--- config.mk ---
export PLATFORM = asap7
export DESIGN_NAME = trap_ctrl_mc
export DESIGN_NICKNAME = d
export VERILOG_FILES = /design/src/rtl/trap_pkg.sv /design/src/rtl/irq_prio_enc.sv /design/src/rtl/trap_ctrl_mc.sv
export SDC_FILE = /design/constraint.sdc
export NUM_CORES = 1
export LEC_CHECK = 0
export BUFFER_PORTS_ARGS = -buffer_cell BUFx2_ASAP7_75t_R
export CAP_MARGIN = 20
export CORE_ASPECT_RATIO = 1.1
export CORE_MARGIN = 1
export CORE_UTILIZATION = 61
export CORNER = TC
export CTS_CLUSTER_DIAMETER = 10
export DETAILED_ROUTE_END_ITERATION = 16
export PLACE_DENSITY = 0.85
export SYNTH_ARGS = -nofsm -noshare
export SYNTH_HDL_FRONTEND = slang
export SYNTH_SLANG_ARGS = --single-unit
--- constraint.sdc ---
# times in ps, capacitances in fF
create_clock -name clk -period 700 [get_ports clk]
set_clock_uncertainty 20 [all_clocks]
set_input_delay 0 -clock clk [delete_from_list [all_inputs] [get_ports clk]]
set_output_delay 0 -clock clk [all_outputs]
set_load 2 [all_outputs]
--- src/rtl/trap_pkg.sv ---
// rtl/trap_pkg.sv - shared CSR addresses, cause codes, write modes and FSM states for the trap controller
package trap_pkg;

   localparam logic [11:0] CSR_MSTATUS = 12'h300;
   localparam logic [11:0] CSR_MIE     = 12'h304;
   localparam logic [11:0] CSR_MTVEC   = 12'h305;
   localparam logic [11:0] CSR_MEPC    = 12'h341;
   localparam logic [11:0] CSR_MCAUSE  = 12'h342;
   localparam logic [11:0] CSR_MTVAL   = 12'h343;
   localparam logic [11:0] CSR_MIP     = 12'h344;

   localparam logic [31:0] CAUSE_ILLEGAL     = 32'd2;
   localparam logic [31:0] CAUSE_LOAD_FAULT  = 32'd5;
   localparam logic [31:0] CAUSE_STORE_FAULT = 32'd7;
   localparam logic [31:0] CAUSE_ECALL_M     = 32'd11;

   localparam int MSTATUS_MIE  = 3;
   localparam int MSTATUS_MPIE = 7;

   localparam logic [1:0] WSC_NONE  = 2'b00;
   localparam logic [1:0] WSC_WRITE = 2'b01;
   localparam logic [1:0] WSC_SET   = 2'b10;
   localparam logic [1:0] WSC_CLEAR = 2'b11;

   typedef enum logic [0:0] {
      ST_IDLE     = 1'b0,
      ST_REDIRECT = 1'b1
   } trap_state_t;

   function automatic logic [31:0] csr_apply(input logic [1:0]  mode,
                                             input logic [31:0] old_val,
                                             input logic [31:0] wdata);
      case (mode)
         WSC_SET:   return old_val | wdata;
         WSC_CLEAR: return old_val & ~wdata;
         default:   return wdata;
      endcase
   endfunction

endpackage

--- src/rtl/irq_prio_enc.sv ---
// rtl/irq_prio_enc.sv - lowest-index-first priority encoder over the pending interrupt lines
module irq_prio_enc #(
   parameter int NUM_REQ = 4
) (
   input  logic [NUM_REQ-1:0] req,
   output logic               valid,
   output logic [3:0]         idx
);

   // Scanning downwards lets the lowest set index overwrite any higher one.
   always_comb begin
      valid = |req;
      idx   = 4'd0;
      for (int i = NUM_REQ - 1; i >= 0; i--) begin
         if (req[i]) idx = 4'(i);
      end
   end

endmodule

--- src/rtl/trap_ctrl_mc.sv ---
// rtl/trap_ctrl_mc.sv - machine-mode trap controller: trap CSRs, exception/interrupt priority, flush and redirect FSM
module trap_ctrl_mc
   import trap_pkg::*;
#(
   parameter int          NUM_IRQ      = 4,
   parameter logic [31:0] MTVEC_RESET  = 32'h0000_0000,
   parameter int          HAS_VECTORED = 1
) (
   input  logic               clk,
   input  logic               rst,
   input  logic               csr_rw_in,
   input  logic [1:0]         csr_wsc_mode_in,
   input  logic               csr_w_imm_mux,
   input  logic [11:0]        csr_rw_addr_in,
   input  logic [31:0]        csr_w_data_reg,
   input  logic [4:0]         csr_w_data_imm,
   output logic [31:0]        csr_r_data_out,
   input  logic [NUM_IRQ-1:0] irq,
   input  logic               mem_valid,
   input  logic               illegal_inst,
   input  logic               l_access_fault,
   input  logic               s_access_fault,
   input  logic               ecall_m,
   input  logic [31:0]        bad_addr,
   input  logic [31:0]        bad_inst,
   input  logic               mret,
   input  logic [31:0]        epc_cur,
   input  logic [31:0]        epc_next,
   output logic [31:0]        PC_redirect,
   output logic               redirect_mux,
   output logic               reg_FD_flush,
   output logic               reg_DE_flush,
   output logic               reg_EM_flush,
   output logic               reg_MW_flush,
   output logic               RegWrite_cancel,
   output logic               busy
);

   trap_state_t        state;
   logic               mst_mie;
   logic               mst_mpie;
   logic [NUM_IRQ-1:0] mie_q;
   logic [NUM_IRQ-1:0] mip_q;
   logic [31:0]        mtvec_q;
   logic [31:0]        mepc_q;
   logic [31:0]        mcause_q;
   logic [31:0]        mtval_q;
   logic [31:0]        target_q;

   logic [NUM_IRQ-1:0] irq_pend;
   logic               irq_any;
   logic [3:0]         irq_idx;

   logic [31:0] mstatus_rd;
   logic [31:0] mie_rd;
   logic [31:0] mip_rd;
   logic [31:0] csr_wdata;
   logic [31:0] csr_new;

   logic        in_idle;
   logic        exc;
   logic        intr;
   logic        trap;
   logic        do_mret;
   logic        csr_we;
   logic [31:0] trap_cause;
   logic [31:0] trap_tval;
   logic [31:0] trap_epc;
   logic [31:0] trap_target;
   logic [31:0] mtvec_base;

   function automatic logic [31:0] mtvec_legal(input logic [31:0] v);
      logic [31:0] r;
      r    = v;
      r[1] = 1'b0;
      if (HAS_VECTORED == 0) r[0] = 1'b0;
      return r;
   endfunction

   assign irq_pend = mip_q & mie_q;

   irq_prio_enc #(
      .NUM_REQ (NUM_IRQ)
   ) u_irq_prio_enc (
      .req   (irq_pend),
      .valid (irq_any),
      .idx   (irq_idx)
   );

   always_comb begin
      mstatus_rd               = 32'd0;
      mstatus_rd[MSTATUS_MIE]  = mst_mie;
      mstatus_rd[MSTATUS_MPIE] = mst_mpie;
      mie_rd                   = 32'd0;
      mie_rd[16 +: NUM_IRQ]    = mie_q;
      mip_rd                   = 32'd0;
      mip_rd[16 +: NUM_IRQ]    = mip_q;
      case (csr_rw_addr_in)
         CSR_MSTATUS: csr_r_data_out = mstatus_rd;
         CSR_MIE:     csr_r_data_out = mie_rd;
         CSR_MTVEC:   csr_r_data_out = mtvec_q;
         CSR_MEPC:    csr_r_data_out = mepc_q;
         CSR_MCAUSE:  csr_r_data_out = mcause_q;
         CSR_MTVAL:   csr_r_data_out = mtval_q;
         CSR_MIP:     csr_r_data_out = mip_rd;
         default:     csr_r_data_out = 32'd0;
      endcase
   end

   assign csr_wdata = csr_w_imm_mux ? {27'd0, csr_w_data_imm} : csr_w_data_reg;
   assign csr_new   = csr_apply(csr_wsc_mode_in, csr_r_data_out, csr_wdata);

   assign in_idle = (state == ST_IDLE);
   assign exc     = mem_valid & (illegal_inst | l_access_fault | s_access_fault | ecall_m);
   assign intr    = mem_valid & mst_mie & irq_any;
   assign trap    = in_idle & (exc | intr);
   assign do_mret = in_idle & mret & ~trap;
   assign csr_we  = in_idle & csr_rw_in & (csr_wsc_mode_in != WSC_NONE) & ~trap;

   always_comb begin
      trap_cause = {27'd0, 1'b1, irq_idx} | 32'h8000_0000;
      trap_tval  = 32'd0;
      trap_epc   = epc_next;
      if (illegal_inst) begin
         trap_cause = CAUSE_ILLEGAL;
         trap_tval  = bad_inst;
      end else if (l_access_fault) begin
         trap_cause = CAUSE_LOAD_FAULT;
         trap_tval  = bad_addr;
      end else if (s_access_fault) begin
         trap_cause = CAUSE_STORE_FAULT;
         trap_tval  = bad_addr;
      end else if (ecall_m) begin
         trap_cause = CAUSE_ECALL_M;
      end
      if (exc) trap_epc = epc_cur;
   end

   // Only interrupts are vectored; exceptions always enter at the base.
   assign mtvec_base  = {mtvec_q[31:2], 2'b00};
   assign trap_target = (mtvec_q[0] && !exc)
                      ? mtvec_base + {25'd0, trap_cause[4:0], 2'b00}
                      : mtvec_base;

   assign redirect_mux    = (state == ST_REDIRECT);
   assign busy            = (state == ST_REDIRECT);
   assign PC_redirect     = target_q;
   assign reg_FD_flush    = trap | do_mret | redirect_mux;
   assign reg_DE_flush    = trap | do_mret | redirect_mux;
   assign reg_EM_flush    = trap | do_mret;
   assign reg_MW_flush    = trap;
   assign RegWrite_cancel = trap & exc;

   always_ff @(posedge clk) begin
      if (rst) begin
         state    <= ST_IDLE;
         mst_mie  <= 1'b0;
         mst_mpie <= 1'b0;
         mie_q    <= '0;
         mip_q    <= '0;
         mtvec_q  <= mtvec_legal(MTVEC_RESET);
         mepc_q   <= 32'd0;
         mcause_q <= 32'd0;
         mtval_q  <= 32'd0;
         target_q <= 32'd0;
      end else begin
         mip_q <= irq;
         case (state)
            ST_IDLE: begin
               if (trap) begin
                  mepc_q   <= trap_epc & 32'hFFFF_FFFC;
                  mcause_q <= trap_cause;
                  mtval_q  <= trap_tval;
                  mst_mpie <= mst_mie;
                  mst_mie  <= 1'b0;
                  target_q <= trap_target;
                  state    <= ST_REDIRECT;
               end else begin
                  if (csr_we) begin
                     case (csr_rw_addr_in)
                        CSR_MSTATUS: begin
                           mst_mie  <= csr_new[MSTATUS_MIE];
                           mst_mpie <= csr_new[MSTATUS_MPIE];
                        end
                        CSR_MIE:    mie_q    <= csr_new[16 +: NUM_IRQ];
                        CSR_MTVEC:  mtvec_q  <= mtvec_legal(csr_new);
                        CSR_MEPC:   mepc_q   <= csr_new & 32'hFFFF_FFFC;
                        CSR_MCAUSE: mcause_q <= csr_new;
                        CSR_MTVAL:  mtval_q  <= csr_new;
                        default: ;
                     endcase
                  end
                  // mret comes after the CSR write so its mstatus update wins.
                  if (do_mret) begin
                     mst_mie  <= mst_mpie;
                     mst_mpie <= 1'b1;
                     target_q <= mepc_q;
                     state    <= ST_REDIRECT;
                  end
               end
            end
            ST_REDIRECT: begin
               target_q <= 32'd0;
               state    <= ST_IDLE;
            end
            default: state <= ST_IDLE;
         endcase
      end
   end

endmodule

# After elaboration in Yosys (flattened, before gate mapping)
# Cells that the tools add are included.
# op_classes
addsub	1
n_eq_ne	10
muxes	39
n_bitwise	22
n_reduce_logical	16
# op_table
cell	count
32-bit two-way mux	21
32-bit case mux with 7 select lines	1
32-bit case mux with 2 select lines	2
12-bit by 10-bit == test with 1-bit output, second input constant	7
32-bit by 7-bit adder with 32-bit output	1
32-bit bitwise AND	1
32-bit inverter	1
32-bit OR	1
3-bit AND reduction	4
1-bit bitwise AND	10
1-bit two-way mux	10
2-bit nonzero test	5
2-bit two-way mux	4
4-bit AND reduction	2
1-bit OR	6
3-bit nonzero test	2
4-bit bitwise AND	1
2-bit == test, second input constant	2
4-bit OR reduction	1
3-bit by 1-bit != test with 1-bit output, second input constant	1
1-bit inverter	2
1-bit case mux with 2 select lines	1
1-bit logical AND	1
1-bit logical NOT	1
# word_totals
reg_bits	170
input_bits	193

# Longest topological paths before layout
# Gate-level depths: netlist (run 1).
# logic_depth
word_depth	13
ltp_mapped	13
depth_no_buf	11

# Modules after synthesis
# A second synthesis (run 1) with hierarchy kept.
# unflattened
hier_cells	1351
area_unflattened_um2	161.853
# by_module_without_submodules
module	instances	cells_each	area_per_inst_um2
trap_ctrl_mc	1	1342	161.109
irq_prio_enc	1	9	0.744

# Least setup slack after synthesis (run 1)
# OpenSTA, ideal clock, no wires.
# synth_path
kind	flip-flop to flip-flop
startpoint	register mie_q[0]
endpoint	register target_q[13], in the netlist PC_redirect[13]
setup_ps	20.0
t_arrival_ps	417.8
t_required_ps	660.0
slack_ps	242.2
path_stages_with_launch	12
path_buffers	0
synth_period_minus_slack_ps	457.8
cell_sequence	DFFHQNx1 NOR2x1 OR4x1 AOI211x1 FAx1 OR3x1 AO21x1 MAJx2 OR3x1 OR3x1 XOR2x2 AO21x1
# synth_via
elab_chain_cells	10
elab_cells_between_ends	17
# synth_rtl
element	line	source
from (decl)	trap_ctrl_mc.sv:42	logic [NUM_IRQ-1:0] mie_q;
from (signal assigned)	trap_ctrl_mc.sv:185	CSR_MIE: mie_q <= csr_new[16 +: NUM_IRQ];
4-bit bitwise AND *	trap_ctrl_mc.sv:80	assign irq_pend = mip_q & mie_q;
2-bit two-way mux	irq_prio_enc.sv:15	if (req[i]) idx = 4'(i);
32-bit two-way mux	trap_ctrl_mc.sv:133	end else if (ecall_m) begin
32-bit two-way mux	trap_ctrl_mc.sv:130	end else if (s_access_fault) begin
32-bit two-way mux	trap_ctrl_mc.sv:127	end else if (l_access_fault) begin
32-bit two-way mux	trap_ctrl_mc.sv:124	if (illegal_inst) begin
32-bit by 7-bit adder with 32-bit output	trap_ctrl_mc.sv:142	? mtvec_base + {25'd0, trap_cause[4:0], 2'b00}
32-bit two-way mux	trap_ctrl_mc.sv:142	
32-bit two-way mux	trap_ctrl_mc.sv:170	if (trap) begin
32-bit case mux with 2 select lines	trap_ctrl_mc.sv:168	case (state)
to (signal assigned)	trap_ctrl_mc.sv:176	target_q <= trap_target;
to (signal assigned)	trap_ctrl_mc.sv:197	target_q <= mepc_q;
to (decl)	trap_ctrl_mc.sv:48	logic [31:0] target_q;
# Every way passes the cells marked *; elsewhere a longest branch is shown, timed or not.
# A chain may end at the register's enable or synchronous reset.

# Worst setup path after layout (run 1)
# layout_path
startpoint	register mie_q[1]
endpoint	register mtval_q[8]
# layout_via
elab_chain_cells	9
elab_cells_between_ends	11
# layout_rtl
element	line	source
4-bit bitwise AND *	trap_ctrl_mc.sv:80	
4-bit OR reduction *	irq_prio_enc.sv:12	valid = |req;
1-bit bitwise AND *	trap_ctrl_mc.sv:115	assign intr = mem_valid & mst_mie & irq_any;
1-bit OR *	trap_ctrl_mc.sv:116	assign trap = in_idle & (exc | intr);
1-bit bitwise AND *	trap_ctrl_mc.sv:116	
1-bit inverter (no source line)	-	
1-bit bitwise AND	trap_ctrl_mc.sv:118	assign csr_we = in_idle & csr_rw_in & (csr_wsc_mode_in != WSC_NONE) & ~trap;
2-bit nonzero test (no source line)	-	
3-bit AND reduction (no source line)	-	
to (signal assigned)	trap_ctrl_mc.sv:173	mtval_q <= trap_tval;
to (signal assigned)	trap_ctrl_mc.sv:189	CSR_MTVAL: mtval_q <= csr_new;
to (decl)	trap_ctrl_mc.sv:47	logic [31:0] mtval_q;
# Marked as above.

==> impl_metrics.csv, run 1 <==
group,metric,value,unit
floorplan,ios,264,
yosys,yosysTopAreaCell,"DFFHQNx1",
cts,cts_tree,"built",
sta,slew_violations,0,
yosys,post-synth-top-count-cell,"DFFHQNx1",
yosys,avgSynthCellArea,0.1236,sq um
status,status,"complete, but fails checks",
global_route,grt_remaining_overflow,0,
cts,cts_buffers,17,
power_and_ir_drop,p_int,0.5408,mW
floorplan,coreArea,256.7,sq um
power_and_ir_drop,sw_frac_of_total,29.76,%
global_route,gr-usage-m3,37.95,%
power_and_ir_drop,power.switching,0.2293,mW
worst_setup_path,cp-start-kind,"register",
cts,post_cts_resized,0,
drt,routed_via_density,8.539,
floorplan,die_y,18.92,um
drt,wl_per_cell,2.922,um
yosys,synth_top_area_share,30.48,%
floorplan,design.die.area,328.9,sq um
global_route,grtUsagem2,38.92,%
power_and_ir_drop,power_density,3488,mW/mm^2
placement,place.gp.congestion,0.6414,
status,violations,"negative hold slack",
yosys,syn-cell-area,158.8,sq um
drt,drtPass1Iterations,4,
placement,place_area,172.6,sq um
worst_setup_path,crit_fanout,24,
sta,setup_viol,0,
placement,dp.cells,1555,
power_and_ir_drop,p_leak,210.0,nW
global_route,grt_most_used_layer,"M2",
global_route,grt_pass1_wl,7665,um
sta,max_freq,1706,MHz
floorplan,start_util,61.86,%
worst_setup_path,path_class,"register to register",
yosys,synth_area_leaders,"DFFHQNx1, OA211x2, AO21x1",
global_route,grt_max_degree,88,
cts,clkSinkCount,166,
sta,final_hold_viol_count,1,
cells_and_area,drive_above_1_share,58.06,%
cells_and_area,fillers,816,
yosys,ys_types,48,
cells_and_area,final_nets,2217,
yosys,yosysWarnings,1,
cts,h-tree-depth,4,
power_and_ir_drop,p_total,0.7703,mW
sta,period_share,83.71,%
worst_setup_path,cp.arrival,641,ps
sta,relSlewSlack,20.13,%
yosys,ys_seq_area_share,30.48,%
power_and_ir_drop,p_clk_share,34.9,%
drt,drt_iter0_markers,531,
cts,clockBufferDepth,2,
power_and_ir_drop,seqPwrFrac,39.9,%
cts,cts_root_buffer,"BUFx4",
drt,drc_errors,0,
drt,drt-total-wl,6312,um
cells_and_area,finalNonFillerCells,2160,
yosys,ys_async_sr_fraction,0,%
cells_and_area,syn_to_final_growth,39.05,%
sta,rsz0062_at_grt,"no",
hold_path,worstHoldPathType,"input pin to register",
sta,period_needed,586.0,ps
placement,place_hpwl,3362,um
worst_setup_path,r2r-start,"mie_q[1]",
sta,tightest_slew,255.6,ps
global_route,grt_pass1_vias,14670,
hold_path,hold_start,"epc_cur[20]",
yosys,ys_ff_latch,166,
worst_setup_path,end_kind,"register",
floorplan,die_x,17.38,um
power_and_ir_drop,ir_drop,1.935,mV
sta,whs,-0.4406,ps
placement,io_buffers,257,
cts,clock_latency,89,ps
sta,fin_tns_setup,0,ps
cells_and_area,diodes,0,
flow_run,drv_cap,0,
global_route,grt_use_m4,5.112,%
floorplan,std_cell_rows,62,
yosys,synthTopCellsByCount,"DFFHQNx1, INVx1, BUFx2, AO21x1, OA211x2",
yosys,synth_cells,1285,
drt,ant_nets,0,
power_and_ir_drop,combPwrFrac,25.3,%
drt,vias,18450,
yosys,synth_flop_cell,"DFFHQNx1",
worst_setup_path,critical_path.startpoint,"mie_q[1]",
cts,clk_pin_slew,18,ps
global_route,grt.total_usage,18.19,%
cells_and_area,post-route-cell-area,220.8,sq um
worst_setup_path,cp.required,755,ps
-- stage by stage --
stage	util (%)	setup WS, ps
floorplan	-	242.2
global placement	67.24	163.8
detailed placement	67.24	160.0
CTS	78.77	175.2
global route	86.01	116.3
finish	86.01	114.0
-- state kept, by name (all words and copies together), names as in the netlist --
register	count
PC_redirect	30
busy	1
mcause_q	32
mepc_q	30
mie_q	4
mip_q	4
mst_mie	1
mst_mpie	1
mtval_q	32
mtvec_q	31
-- worst paths after layout --
check	to	cells after the start	slack, ps
worst max-delay path	mtval_q[8]	13	114
worst max register to register	mtval_q[8]	13	114
worst min-delay path	mepc_q[20]	7	-0.4
worst min register to register	PC_redirect[3]	1	32
-- cell families after synthesis --
| logic type | after synthesis | share of synthesized area [%] |
|---|---|---|
| buffers and inverters | 258 | 9.952 |
| XOR/XNOR | 23 | 2.332 |
| adder cells (fa/ha/maj) | 3 | 0.2938 |
| flip-flops | 166 | 30.48 |
| other | 1 | 0.02754 |
| AND/OR/NAND/NOR | 317 | 18.29 |
| AO/OA/AOI/OAI | 517 | 38.62 |
-- power groups by stage --
stage	Clock (mW)	Combinational [mW]	Sequential, mW
5_1_grt	0.273	0.198	0.307
6_report	0.269	0.195	0.307
4_1_cts	0.263	0.156	0.307
3_3_place_gp	0	0.120	0.316
2_1_floorplan	0	0.0910	0.314
3_5_place_dp	0	0.121	0.316
-- final cells by class --
type                       count  area, sq um  area share, %
multi-input combinational    860        94.55          42.82
timing repair buffer         844        61.91          28.04
clock buffer                  20        4.316          1.954
tap                          124        3.616          1.638
inverter                     132        5.832          2.641
tie                            2      0.08748        0.03962
sequential                   166        48.41          21.92
clock inverter                12        2.100         0.9508
-- cell usage in the layout (no fill, tap or decap), drive strengths merged, types with 28 or more instances in the layout --
master  netlist  final
AO22         30     30
OAI21        37     37
AO21        122    122
BUF         126    864
AND2         37     37
OR3          38     38
NOR2         28     28
AO221        38     38
INV         132    140
AO32         56     56
NAND2        94     94
AND3         57     57
OA222        32     32
OA211        96     96
DFFHQN      166    166
OA21         50     50
-- critical path: stages, from the launching register on --
cell      delay (ps)
DFFHQNx1          67
OA22x2            36
AO21x1            27
AO21x1            47
AND2x2            49
OA211x2           67
AOI21x1           59
BUFx3             54
AO32x1            40
BUFx2             20
AO22x1            21
BUFx2             19
BUFx2             16
BUFx2             17
-- metal layers --
metal	vias up	wire (um)
M1	6249	-
M2	9088	1570
M3	2642	3154
M4	458	1163
M5	6	414
M6	2	6
M7	-	3
-- timing repair --
action                    in CTS  in global routing
setup buffers                  0                  0
hold endpoints to repair     157                106
hold buffers                 318                255
Power figures use the tool's default switching activity.
==> run 2: changes to the inputs <==
--- a/config.mk
+++ b/config.mk
@@ -9,11 +9,11 @@
 export CAP_MARGIN = 20
 export CORE_ASPECT_RATIO = 1.1
 export CORE_MARGIN = 1
-export CORE_UTILIZATION = 61
+export CORE_UTILIZATION = 56
 export CORNER = TC
 export CTS_CLUSTER_DIAMETER = 10
 export DETAILED_ROUTE_END_ITERATION = 16
-export PLACE_DENSITY = 0.85
+export PLACE_DENSITY = 0.79
 export SYNTH_ARGS = -nofsm -noshare
 export SYNTH_HDL_FRONTEND = slang
 export SYNTH_SLANG_ARGS = --single-unit
==> constraint.sdc (replaced) <==
# times in ps, capacitances in fF
create_clock -name clk -period 613 [get_ports clk]
set_clock_uncertainty 20 [all_clocks]
set_input_delay 0 -clock clk [delete_from_list [all_inputs] [get_ports clk]]
set_output_delay 0 -clock clk [all_outputs]
set_load 2 [all_outputs]
==> impl_metrics.csv, run 2 (same netlist as run 1, synthesis figures left out) <==
group,metric,value,unit
status,status,"finished clean",
hold_path,worstHoldPathType,"input pin to register",
placement,pre_cts_ws,129.1,ps
cells_and_area,post-route-cell-area,219.1,sq um
sta,period_share,88.78,%
power_and_ir_drop,ir_drop,3.391,mV
worst_setup_path,reg2reg_depth,13,
cells_and_area,syn_to_final_growth,37.96,%
worst_setup_path,crit_fanout,25,
cells_and_area,final_nets,2189,
sta,final_hold_viol_count,0,
cts,post_cts_resized,0,
sta,tightest_slew,249.2,ps
worst_setup_path,slowest_stage,"OA211x2",
global_route,grt_remaining_overflow,0,
drt,drt_iter0_markers,524,
worst_setup_path,rrSetupSlack,69,ps
drt,drc_errors,0,
cts,clock_latency,88,ps
floorplan,coreArea,280.5,sq um
floorplan,die_x,18.06,um
drt,drtPass1Iterations,5,
sta,max_freq,1837,MHz
worst_setup_path,cp_cell_sequence,"OA22x2 > AO21x1 > AO21x1 > AND2x2 > OA211x2 > AOI21x1 > BUFx6f > AO32x1 > BUFx2 > AO222x2 > BUFx2 > BUFx2 > BUFx2",
sta,rsz0062_at_grt,"no",
worst_setup_path,r2r-start,"mie_q[1]",
drt,ant_nets,0,
sta,fin_tns_setup,0,ps
placement,place_area,173.8,sq um
worst_setup_path,end_kind,"register",
drt,vias,17500,
worst_setup_path,cp.buffers_inverters,5,
power_and_ir_drop,p_leak,208.3,nW
cts,clkSinkCount,166,
sta,setup_ws,68.78,ps
drt,wl_per_cell,2.726,um
sta,period_needed,544.2,ps
worst_setup_path,timing.rr.end,"mtval_q[19]",
drt,routed_via_density,8.190,
worst_setup_path,cp-start-kind,"register",
worst_setup_path,timing.critical_path.mode_cell,"BUFx2",
hold_path,hold_start,"csr_rw_addr_in[3]",
placement,place_hpwl,3499,um
floorplan,design.die.area,355.0,sq um
floorplan,ios,264,
cts,cts_tree,"built",
cts,clockBufferDepth,2,
cts,cts_buffers,17,
cells_and_area,layout_common_cells,"BUFx2, DFFHQNx1, INVx1",
floorplan,std_cell_rows,65,
sta,slew_violations,0,
floorplan,start_util,56.61,%
global_route,grt_max_degree,68,
drt,drt-total-wl,5826,um
cts,cts_setup_buffers,0,
flow_run,drv_cap,0,
worst_setup_path,critPathTopFamily,"compound AO/OA/AOI/OAI gates",
placement,place.gp.congestion,0.6464,
hold_path,min_to,"mcause_q[19]",
global_route,grt_pass1_wl,7699,um
worst_setup_path,cp_slowest_stage_delay,77,ps
cts,h-tree-depth,4,
cts,clk_pin_slew,19,ps
floorplan,die_y,19.66,um
hold_path,worstHoldPathCells,7,
cells_and_area,diodes,0,
sta,setup_viol,0,
cells_and_area,largestRegisters,"mcause_q (32), mtval_q (32), mtvec_q (31)",
cells_and_area,drive_above_1_share,57.45,%
power_and_ir_drop,power_density,3995,mW/mm^2
global_route,grt_pass1_vias,14650,
worst_setup_path,cp.arrival,596,ps
worst_setup_path,path_class,"register to register",
worst_setup_path,cp.required,665,ps
placement,io_buffers,257,
cts,cts_root_buffer,"BUFx4",
cells_and_area,final_common_cell,"BUFx2",
global_route,grt.total_usage,17.15,%
sta,relSlewSlack,22.13,%
==> run 2: cell count changes in the layout (fill, tap and decap cells not counted), sizes merged <==
cell	change
BUF	-26
INV	-2
CKINVDC	-1
==> run 2: timing repair <==
action,in CTS,in global routing
endpoints found under the hold margin,157,116
setup endpoints to repair,0,0
hold buffers,322,213
==> run 2: how the worst max path moves through the flow <==
| stage | cells past startpoint | startpoint | endpoint |
|---|---|---|---|
| 3_3_place_gp | 11 | mie_q[0] | PC_redirect[13] |
| 4_1_cts | 11 | mie_q[1] | mepc_q[13] |
| 3_5_place_dp | 11 | mie_q[0] | PC_redirect[13] |
| 5_1_grt | 13 | mie_q[1] | mtval_q[19] |
| 2_1_floorplan | 11 | mie_q[0] | PC_redirect[13] |
| 6_report | 13 | mie_q[1] | mtval_q[19] |
==> run 2: final cells by class <==
class,instances,area (sq um)
clock buffer,22,4.768
clock inverter,9,1.531
fill,1221,61.43
inverter,132,5.832
multi-input combinational,860,94.55
sequential,166,48.41
tap,130,3.791
tie,2,0.08748
timing repair buffer,816,60.13
==> run 2: per-layer routing <==
| metal | GRT usage [%] | wire, um | vias up | part of all wire, % |
|---|---|---|---|---|
| M5 | 5.503 | 367 | 0 | 6.3 |
| M2 | 37.09 | 1572 | 8780 | 27 |
| M4 | 4.999 | 992 | 384 | 17 |
| M3 | 35.70 | 2894 | 2146 | 50 |
| M1 | - | - | 6192 | - |
| M7 | 0 | 0 | - | 0 |
| M6 | 0 | 0 | 0 | 0 |
==> run 2: tightest hold or removal path, delay by kind of cell <==
family,cells,cell delay [ps]
AND/OR/NAND/NOR,4,73
AO/OA/AOI/OAI,2,31
buffers and inverters,1,17
==> run 2: report_power, final <==
group | switching [mW] | internal [mW]
Combinational | 0.0995 | 0.116
Sequential | 0.0115 | 0.339
Clock | 0.137 | 0.172
==> run 2: metrics by stage <==
stage / utilization (%) / hold slack, ps / instances / total power [mW]
after floorplan: - / -13.95 / 1286 / 0.4624
after global placement: 61.95 / 3.093 / 1571 / 0.5012
after detailed placement: 61.95 / 3.345 / 1571 / 0.5024
after CTS: 72.57 / -49.19 / 1924 / 0.8363
after global routing: 78.10 / -0.1251 / 2137 / 0.8866
final: 78.10 / 0.9964 / 2137 / 0.8752
